===== config.mk =====
export PLATFORM = ihp-sg13g2
export DESIGN_NAME = shift_right_seq
export DESIGN_NICKNAME = d
export VERILOG_FILES = /design/src/rtl/shift_pkg.sv /design/src/rtl/shift_right_step.sv /design/src/rtl/shift_right_seq.sv
export SDC_FILE = /design/constraint.sdc
export NUM_CORES = 1
export LEC_CHECK = 0
export BUFFER_PORTS_ARGS = -buffer_cell sg13g2_buf_1
export CAP_MARGIN = 20
export CORE_MARGIN = 30
export CORE_UTILIZATION = 40
export CTS_BUF_LIST = sg13g2_buf_4
export DETAILED_ROUTE_END_ITERATION = 10
export GPL_TIMING_DRIVEN = 1
export PLACE_DENSITY_LB_ADDON = 0.3
export SETUP_SLACK_MARGIN = 0.2
export SLEW_MARGIN = 10
export SYNTH_ARGS = -nofsm -noshare
export SYNTH_HDL_FRONTEND = slang
export SYNTH_SLANG_ARGS = --single-unit

===== constraint.sdc =====
create_clock -name clk -period 1.5 [get_ports clk]
set_input_delay 0.075 -clock clk [delete_from_list [all_inputs] [get_ports clk]]
set_output_delay 0.075 -clock clk [all_outputs]
set_load 0.01 [all_outputs]

===== src/rtl/shift_pkg.sv =====
`default_nettype none
// ============================================================================
// Module      : shift_pkg
// Description : Shared constants for the iterative right shifter:
//               - default operand and shift-amount widths
//               - FSM state encoding
//               - multi-bit step size used by SHIFT_RIGHT_SEQ_FAST_EN builds
// Revision    : 1.0 - initial release
// ============================================================================
package shift_pkg;

  localparam int WIDTH_DEF   = 32;
  localparam int SHAMT_W_DEF = 5;

  // Largest step taken in one SHIFT cycle when the fast mode is built in.
  localparam int FAST_STEP   = 4;
  // Wide enough to hold any step amount in 1..FAST_STEP.
  localparam int STEP_W      = $clog2(FAST_STEP + 1);

  localparam logic [1:0] ST_IDLE  = 2'd0;
  localparam logic [1:0] ST_SHIFT = 2'd1;
  localparam logic [1:0] ST_DONE  = 2'd2;

endpackage : shift_pkg
`default_nettype wire


===== src/rtl/shift_right_step.sv =====
`default_nettype none
// ============================================================================
// Module      : shift_right_step
// Description : Combinational single-step right shifter.
//               Shifts data_i right by amt_i bits, where amt_i is 1..FAST_STEP.
//               Vacated bits are filled with data_i's sign bit when arith_i=1,
//               and with 0 otherwise.
// Ports       : data_i  [WIDTH]  operand
//               arith_i          1 = sign fill, 0 = zero fill
//               amt_i   [STEP_W] step amount (1..FAST_STEP)
//               data_o  [WIDTH]  shifted result
// Revision    : 1.0 - initial release
// ============================================================================
module shift_right_step
  import shift_pkg::*;
#(
  parameter int WIDTH = WIDTH_DEF
) (
  input  logic [WIDTH-1:0]  data_i,
  input  logic              arith_i,
  input  logic [STEP_W-1:0] amt_i,
  output logic [WIDTH-1:0]  data_o
);

  logic                       w_fill;
  logic [WIDTH+FAST_STEP-1:0] w_ext;
  logic [WIDTH+FAST_STEP-1:0] w_shifted;

  // Prepend FAST_STEP copies of the fill bit. A logical shift of the extended
  // word then pulls the correct fill into the top of the low WIDTH bits for
  // any step amount up to FAST_STEP.
  assign w_fill    = arith_i & data_i[WIDTH-1];
  assign w_ext     = {{FAST_STEP{w_fill}}, data_i};
  assign w_shifted = w_ext >> amt_i;
  assign data_o    = w_shifted[WIDTH-1:0];

endmodule : shift_right_step
`default_nettype wire


===== src/rtl/shift_right_seq.sv =====
`default_nettype none
// ============================================================================
// Module      : shift_right_seq
// Description : Iterative right shifter (srl/sra/srlv/srav) for the
//               multi-cycle datapath. The shifter accepts a request with
//               start while idle. It shifts the operand right under FSM
//               control and pulses done when out_data holds the result.
// Ports       : clk              rising-edge clock
//               reset            synchronous active-high reset
//               start            request, sampled only while idle
//               in_data [WIDTH]  operand
//               shamt [SHAMT_W]  shift amount
//               arith            1 = arithmetic, 0 = logical
//               busy             high during the SHIFT state
//               done             one-cycle pulse, out_data valid
//               out_data [WIDTH] result, held until the next result
// Config      : SHIFT_RIGHT_SEQ_FAST_EN - when defined, each SHIFT cycle
//               shifts by min(FAST_STEP, count) bits instead of one. The
//               results are identical in both builds; only latency changes.
// Revision    : 1.0 - initial release
// ============================================================================
module shift_right_seq
  import shift_pkg::*;
#(
  parameter int WIDTH   = WIDTH_DEF,
  parameter int SHAMT_W = SHAMT_W_DEF
) (
  input  logic               clk,
  input  logic               reset,
  input  logic               start,
  input  logic [WIDTH-1:0]   in_data,
  input  logic [SHAMT_W-1:0] shamt,
  input  logic               arith,
  output logic               busy,
  output logic               done,
  output logic [WIDTH-1:0]   out_data
);

  if (2 ** SHAMT_W != WIDTH) begin : g_bad_cfg
    $error("shift_right_seq: 2**SHAMT_W must equal WIDTH");
  end

  logic [1:0]         state_q, state_d;
  logic [WIDTH-1:0]   work_q, work_d;
  logic [SHAMT_W-1:0] count_q, count_d;
  logic               arith_q;
  logic [WIDTH-1:0]   out_q;

  logic [STEP_W-1:0]  w_step_amt;
  logic [WIDTH-1:0]   w_step_data;
  logic               w_last;
  logic               w_enter_done;

`ifdef SHIFT_RIGHT_SEQ_FAST_EN
  localparam logic [SHAMT_W-1:0] c_fast = SHAMT_W'(FAST_STEP);

  // Take a full step until the remainder fits in one step, then finish it.
  assign w_step_amt = (count_q > c_fast) ? STEP_W'(FAST_STEP)
                                         : count_q[STEP_W-1:0];
  assign w_last     = (count_q <= c_fast);
`else
  assign w_step_amt = STEP_W'(1);
  assign w_last     = (count_q == SHAMT_W'(1));
`endif

  shift_right_step #(
    .WIDTH (WIDTH)
  ) u_step (
    .data_i  (work_q),
    .arith_i (arith_q),
    .amt_i   (w_step_amt),
    .data_o  (w_step_data)
  );

  // --------------------------------------------------------------------------
  // FSM: state register
  // --------------------------------------------------------------------------
  always_ff @(posedge clk) begin
    if (reset) begin
      state_q <= ST_IDLE;
    end else begin
      state_q <= state_d;
    end
  end

  // --------------------------------------------------------------------------
  // FSM: next state
  // --------------------------------------------------------------------------
  always_comb begin
    state_d = state_q;
    case (state_q)
      ST_IDLE: begin
        if (start) begin
          state_d = (shamt == '0) ? ST_DONE : ST_SHIFT;
        end
      end
      ST_SHIFT: begin
        if (w_last) begin
          state_d = ST_DONE;
        end
      end
      ST_DONE:  state_d = ST_IDLE;
      default:  state_d = ST_IDLE;
    endcase
  end

  // --------------------------------------------------------------------------
  // FSM: outputs
  // --------------------------------------------------------------------------
  always_comb begin
    busy     = (state_q == ST_SHIFT);
    done     = (state_q == ST_DONE);
    out_data = out_q;
  end

  // --------------------------------------------------------------------------
  // Datapath
  // --------------------------------------------------------------------------
  always_comb begin
    work_d  = work_q;
    count_d = count_q;
    case (state_q)
      ST_IDLE: begin
        if (start) begin
          work_d  = in_data;
          count_d = shamt;
        end
      end
      ST_SHIFT: begin
        work_d  = w_step_data;
        count_d = count_q - SHAMT_W'(w_step_amt);
      end
      default: ;
    endcase
  end

  // The result register loads on the edge that enters DONE. Loading work_d
  // covers both paths: a zero shift directly from IDLE, where work_d is
  // in_data, and the final step out of SHIFT.
  assign w_enter_done = (state_d == ST_DONE) && (state_q != ST_DONE);

  always_ff @(posedge clk) begin
    if (reset) begin
      work_q  <= '0;
      count_q <= '0;
      arith_q <= 1'b0;
      out_q   <= '0;
    end else begin
      work_q  <= work_d;
      count_q <= count_d;
      if (state_q == ST_IDLE && start) begin
        arith_q <= arith;
      end
      if (w_enter_done) begin
        out_q <= work_d;
      end
    end
  end

endmodule : shift_right_seq
`default_nettype wire

==> impl_metrics.yaml, run 1 <==
run_status:
  status: "complete, but fails checks"
  failed_checks: "max-fanout violations"
setup_path:
  max_stage_delay_ns: 0.22
  arrival_ns: 1.35
  rr_startpoint: "count_q[1]$_SDFFE_PP0P_"
  start_kind: "flip-flop"
  slowest_stage: "dfrbpq_1"
  rrSetupSlack_ns: 0.31
  crit_required_ns: 1.66
  cp-startpoint: "count_q[1]$_SDFFE_PP0P_"
  end_kind: "flip-flop"
  crit_type: "reg2reg"
  cp_max_fo: 8
  cp_cell_sequence: "nor4_1 -> nor2b_1 -> a22oi_1 -> buf_2 -> buf_4 -> mux2_1"
pwr:
  p_leak_nw: 527.0
  power.total_mw: 3.982
  internal_power_mw: 3.296
  power_density_mw_per_mm2: 497.9
  power_frac_comb_pct: 9.2
  ir_drop_mv: 4.587
  seqPwrFrac_pct: 69.0
  clkPwrFrac_pct: 21.8
  p_sw_share_pct: 17.23
  p_sw_mw: 0.6861
cts:
  cts_buffers: 17
  cts-root-buf: "buf_4"
  cts_max_level: 4
  tritoncts: "done"
  cts_setup_buffers: 0
  clk_path_buf_depth: 2
  clock_latency_ns: 0.28
  clock-sinks: 72
  clk_pin_slew_ns: 0.04
min_path:
  hold_start: "shamt[2]"
  hp-class: "in2reg"
yosys:
  netlist_area_mm2: 0.006588
  synth_top_cell_area_share_pct: 53.55
  synth-seq-cells: 72
  synth_top_cell_by_area: "dfrbpq_1"
  ys_warn_count: 1
  synth_most_common_cell: "dfrbpq_1"
  synth_cell_types: 30
  yosysSeqAreaShare_pct: 53.55
  syn-instance-count: 346
  synthFlopType: "dfrbpq_1"
  synth_area_leaders: "dfrbpq_1, nor2b_1, mux2_1"
  synth_common_cells: "dfrbpq_1, nor2b_1, o21ai_1, a22oi_1, a21oi_1"
  synth_area_per_cell_um2: 19.04
sta:
  period_minus_slack_ns: 1.194
  holdWs_ns: 0.06482
  max_freq_mhz: 837.8
  slew_violations: 0
  rsz0062_at_grt: "yes"
  setup_tns_ns: 0
  setup_violations: 0
  relSlewSlack_pct: 89.44
  clock_skew_ns: 0.005697
  fin_crit_sh_pct: 79.57
  drv_fanout: 1
  finalHoldViolCount: 0
  tightest_slew_ns: 0.2649
route:
  wl_metal2_um: 7323
  first_pass_iters: 4
  dr_total_vias: 2941
  viasPerCell: 5.477
  postRouteAntennaNets: 0
  drt-initial-drc-count: 126
  dr_wl_metal4_um: 519
  dr_wl_metal3_um: 5471
  routed_wl_um: 13330
  drcViolationCount: 0
  wl_per_cell_um: 24.83
global_routing:
  first_global_vias: 3062
  grt_pass1_wl_um: 20790
  grt_use_total_pct: 5.199
  grt_overflow: 0
  grt_max_degree: 17
  antenna_found_initial: 0
floorplan:
  tap_cells: 0
  io_pins: 75
  fp.dieH_um: 188.3
  dieArea_mm2: 0.03547
  die_width_um: 188.3
  rows: 33
  start_util_pct: 41.36
  coreArea_mm2: 0.01593
finish:
  ff_latch_area_mm2: 0.003531
  multi_input_area_mm2: 0.002627
  antenna-diode-count: 0
  nFillCells: 947
  nets: 572
  area_growth_pct: 21.40
  drive_above_1_share_pct: 10.61
run:
  cap_violations: 0
placement:
  gp_congestion: 0.5035
  io_buffers: 74
  dp_hpwl_um: 10850
## layer usage
metal   vias up  part of all wire (%)  global-route usage, %
Metal1     1587                     -                      -
Metal4        2                   3.9                 0.1849
Metal5        -                  0.14                      0
Metal3       78                    41                  7.627
Metal2     1274                    55                  13.68
## flip-flops by register name, indices dropped and copies added (netlist names)
name	count
count_q	5
out_data	32
work_q	32
arith_q	1
state_q	2
## timing repair
action / in CTS / in global routing
setup endpoints to repair: 11 / 28
cloned: 0 / 0
hold buffers: 2 / 0
hold endpoints to repair: 2 / 0
resized for setup: 3 / 9
## path summary, 6_finish.rpt
| path | to | depth (start not counted) |
|---|---|---|
| worst max-delay path | out_data[24]$_SDFFE_PP0P_ | 6 |
| worst min-delay path | count_q[2]$_SDFFE_PP0P_ | 3 |
| worst max register to register | out_data[24]$_SDFFE_PP0P_ | 6 |
| worst min register to register | arith_q$_SDFFE_PP0P_ | 2 |
## placed cells by master, fill, tap and decap left out
cell type,instances
nor3_1,4
nor4_1,5
nand2b_2,2
tiehi,72
buf_8,2
nor4_2,1
and2_1,2
dfrbpq_2,2
buf_1,104
inv_1,9
nor2b_2,1
a22oi_1,33
mux2_1,29
a21oi_2,8
a221oi_1,2
nand2_1,3
inv_4,1
dlygate4sd3_1,2
a21oi_1,31
dfrbpq_1,70
or2_1,1
nor2b_1,67
mux2_2,3
nand3_1,1
nor2_2,2
nand3b_1,1
buf_2,13
buf_4,21
nor2_1,7
or3_2,1
o21ai_1,34
nand2b_1,3
## area by class of cell
class / count / area share, %
Timing Repair Buffer: 125 / 12.64
Inverter: 2 / 0.2042
Tie cell: 72 / 6.534
Multi-Input combinational cell: 241 / 32.85
Clock inverter: 8 / 0.5445
Clock buffer: 17 / 3.085
Sequential cell: 72 / 44.15
## stage by stage
| step | instances | util, % | setup slack, ns | instance area (um2) |
|---|---|---|---|---|
| 6_report | 537 | 50.22 | 0.3064 | 7998 |
| 5_1_grt | 537 | 50.22 | 0.1997 | 7998 |
| 4_1_cts | 537 | 50.07 | 0.2034 | 7974 |
| 3_5_place_dp | 510 | 48.01 | 0.1520 | 7646 |
| 3_3_place_gp | 509 | 47.96 | 0.2818 | 7639 |
| 2_1_floorplan | 417 | - | 0.5252 | 7103 |
## power groups by stage
stage / clock network [mW] / logic, mW / registers, mW
detailed placement: 0 / 0.358 / 2.78
CTS: 0.904 / 0.364 / 2.74
floorplan: 0 / 0.279 / 2.77
global placement: 0 / 0.351 / 2.77
finish: 0.869 / 0.366 / 2.75
global route: 0.975 / 0.411 / 2.75
## critical path, delay by kind of cell, from the launching register on
kind | cells | cell delay [ns]
buf+inv | 2 | 0.28
mux | 1 | 0.14
simple gates | 2 | 0.34
flops | 1 | 0.22
compound gates | 1 | 0.10
## logic make-up (layout without fill, tap and decap cells)
| group | count (synthesis) | in the layout | share of synthesized area, % |
|---|---|---|---|
| buffers and inverters | 32 | 152 | 6.473 |
| AO/OA/AOI/OAI | 108 | 108 | 16.59 |
| flip-flops | 72 | 72 | 53.55 |
| multiplexers | 32 | 32 | 8.897 |
| AND/OR/NAND/NOR | 101 | 101 | 14.38 |
| other | 1 | 72 | 0.1102 |
Power figures use the tool's default switching activity.
==> run 2, diff against run 1 <==
Clock period 1.5 ns to 1.1 ns, I/O delays scaled along.
==> run 2 against run 1 <==
Effect of this change:
- cell area up 14%
- largest power group unchanged
- largest cell class unchanged
- the run ends with max-fanout violations, negative setup slack unresolved
- first-iteration DRC count up 61%
- register-to-register slack worse by 0.31 ns
- cell count up 5.8%
- critical endpoint is now out_data[5]$_SDFFE_PP0P_
- hold slack worse by 0.061 ns
- setup slack worse by 0.31 ns
- highest routed layer is now Metal4
- sequential power up 36%
==> impl_metrics.yaml, run 2 (synthesis results as in run 1) <==
setup_path:
  start_kind: "flip-flop"
  r2r_end: "out_data[5]$_SDFFE_PP0P_"
  cp_max_fo: 6
  crit_required_ns: 1.26
  cp_cell_sequence: "nor4_2 -> nor2b_2 -> a22oi_1 -> buf_4 -> buf_16 -> buf_2 -> mux2_1"
  rr_startpoint: "count_q[4]$_SDFFE_PP0P_"
  end_kind: "flip-flop"
  crit_type: "reg2reg"
  max_stage_delay_ns: 0.20
  cp_top_family: "simple AND/OR/NAND/NOR gates"
  rr_worst_depth: 7
  slowest_stage: "dfrbpq_2"
  cp-startpoint: "count_q[4]$_SDFFE_PP0P_"
  rrSetupSlack_ns: -0.006
  path_buf_inv: 3
  arrival_ns: 1.27
floorplan:
  coreArea_mm2: 0.01593
  dieArea_mm2: 0.03547
  rows: 33
  fp.dieH_um: 188.3
  io_pins: 75
  die_width_um: 188.3
  tap_cells: 0
  start_util_pct: 41.36
sta:
  period_minus_slack_ns: 1.106
  fin_crit_sh_pct: 100.5
  setup_violations: 4
  finalHoldViolCount: 0
  tightest_slew_ns: 0.3002
  drv_fanout: 1
  clock_skew_ns: 0.008245
  layout_setup_ws_ns: -0.005841
  slew_violations: 0
  max_freq_mhz: 904.3
  holdWs_ns: 0.003921
  setup_tns_ns: -0.01191
  relSlewSlack_pct: 88.03
  rsz0062_at_grt: "yes"
route:
  postRouteAntennaNets: 0
  first_pass_iters: 4
  drt-initial-drc-count: 203
  wl_per_cell_um: 25.93
  viasPerCell: 5.646
  routed_wl_um: 14730
  drcViolationCount: 0
  dr_total_vias: 3207
pwr:
  clkPwrFrac_pct: 21.0
  ir_drop_mv: 7.971
  p_leak_nw: 485.5
  power_density_mw_per_mm2: 630.9
  internal_power_mw: 4.712
  power.total_mw: 5.741
  power_frac_comb_pct: 13.8
  p_sw_share_pct: 17.91
  seqPwrFrac_pct: 65.2
  p_sw_mw: 1.028
cts:
  cts_max_level: 4
  clk_path_buf_depth: 2
  clock_latency_ns: 0.29
  tritoncts: "done"
  clk_pin_slew_ns: 0.05
  cts-root-buf: "buf_4"
  clock-sinks: 72
  cts_buffers: 17
finish:
  nets: 603
  fin_area_mm2: 0.009099
  antenna-diode-count: 0
  area_growth_pct: 38.12
  layout_common_cells: "buf_1, tiehi, dfrbpq_1"
  drive_above_1_share_pct: 19.72
  final_common_cell: "buf_1"
min_path:
  hp-class: "in2reg"
  min_to: "state_q[1]$_SDFF_PP0_"
  hold_start: "reset"
  whs_path_depth: 2
run:
  cap_violations: 0
run_status:
  status: "complete, but fails checks"
  failed_checks: "max-fanout violations, negative setup slack"
global_routing:
  antenna_found_initial: 0
  grt_pass1_wl_um: 21860
  grt_max_degree: 17
  grt_overflow: 0
  first_global_vias: 3208
  grt_use_total_pct: 5.448
placement:
  dpl_cell_area_mm2: 0.007856
  gp_congestion: 0.5041
  io_buffers: 74
  dp_hpwl_um: 11240
[run 2: worst max path at each step]
| stage | slack [ns] | endpoint | cells after the start |
|---|---|---|---|
| 6_report | -0.006 | out_data[5]$_SDFFE_PP0P_ | 7 |
| 5_1_grt | -0.04 | out_data[16]$_SDFFE_PP0P_ | 7 |
| 4_1_cts | 0.01 | out_data[6]$_SDFFE_PP0P_ | 6 |
| 3_5_place_dp | -0.02 | out_data[18]$_SDFFE_PP0P_ | 6 |
| 3_3_place_gp | 0.03 | out_data[8]$_SDFFE_PP0P_ | 6 |
| 2_1_floorplan | 0.13 | out_data[11]$_SDFFE_PP0P_ | 7 |
[run 2: routing by layer]
layer | wire length (um) | track usage (%)
Metal3 | 6084 | 7.983
Metal4 | 434 | 0.04930
Metal2 | 8209 | 14.50
Metal5 | 0 | 0
[run 2: cell type report]
type | count | area (um2)
Clock buffer | 17 | 246.8
Inverter | 2 | 23.59
Multi-Input combinational cell | 241 | 2794
Clock inverter | 8 | 43.55
Tie cell | 72 | 522.5
Fill cell | 866 | 6828
Sequential cell | 72 | 3534
Timing Repair Buffer | 156 | 1934
[run 2: repair_timing]
item | 4_1_cts | 5_1_grt
endpoints found under the setup margin | 72 | 70
endpoints found under the hold margin | 3 | 0
gates resized for setup | 43 | 43
hold buffers | 3 | 0
pin swaps | 6 | 41
setup buffers | 11 | 9
[run 2: power groups by stage]
stage | registers, mW | clock network [mW] | logic [mW]
6_report | 3.74 | 1.20 | 0.794
3_5_place_dp | 3.78 | 0 | 0.550
3_3_place_gp | 3.78 | 0 | 0.539
2_1_floorplan | 3.78 | 0 | 0.382
5_1_grt | 3.75 | 1.34 | 0.851
4_1_cts | 3.74 | 1.24 | 0.644
[run 2: worst register-to-register path, stage by stage, from the launching register on]
cell,delay (ns)
dfrbpq_2,0.20
nor4_2,0.14
nor2b_2,0.15
a22oi_1,0.07
buf_4,0.11
buf_16,0.08
buf_2,0.09
mux2_1,0.14
[run 2: stage by stage]
| stage | worst slack (ns) | instances | utilization (%) |
|---|---|---|---|
| 3_3_place_gp | 0.02808 | 520 | 49.33 |
| 2_1_floorplan | 0.1346 | 417 | - |
| 6_report | -0.005841 | 568 | 57.13 |
| 5_1_grt | -0.04452 | 568 | 57.13 |
| 4_1_cts | 0.01294 | 559 | 53.81 |
| 3_5_place_dp | -0.01983 | 520 | 49.33 |
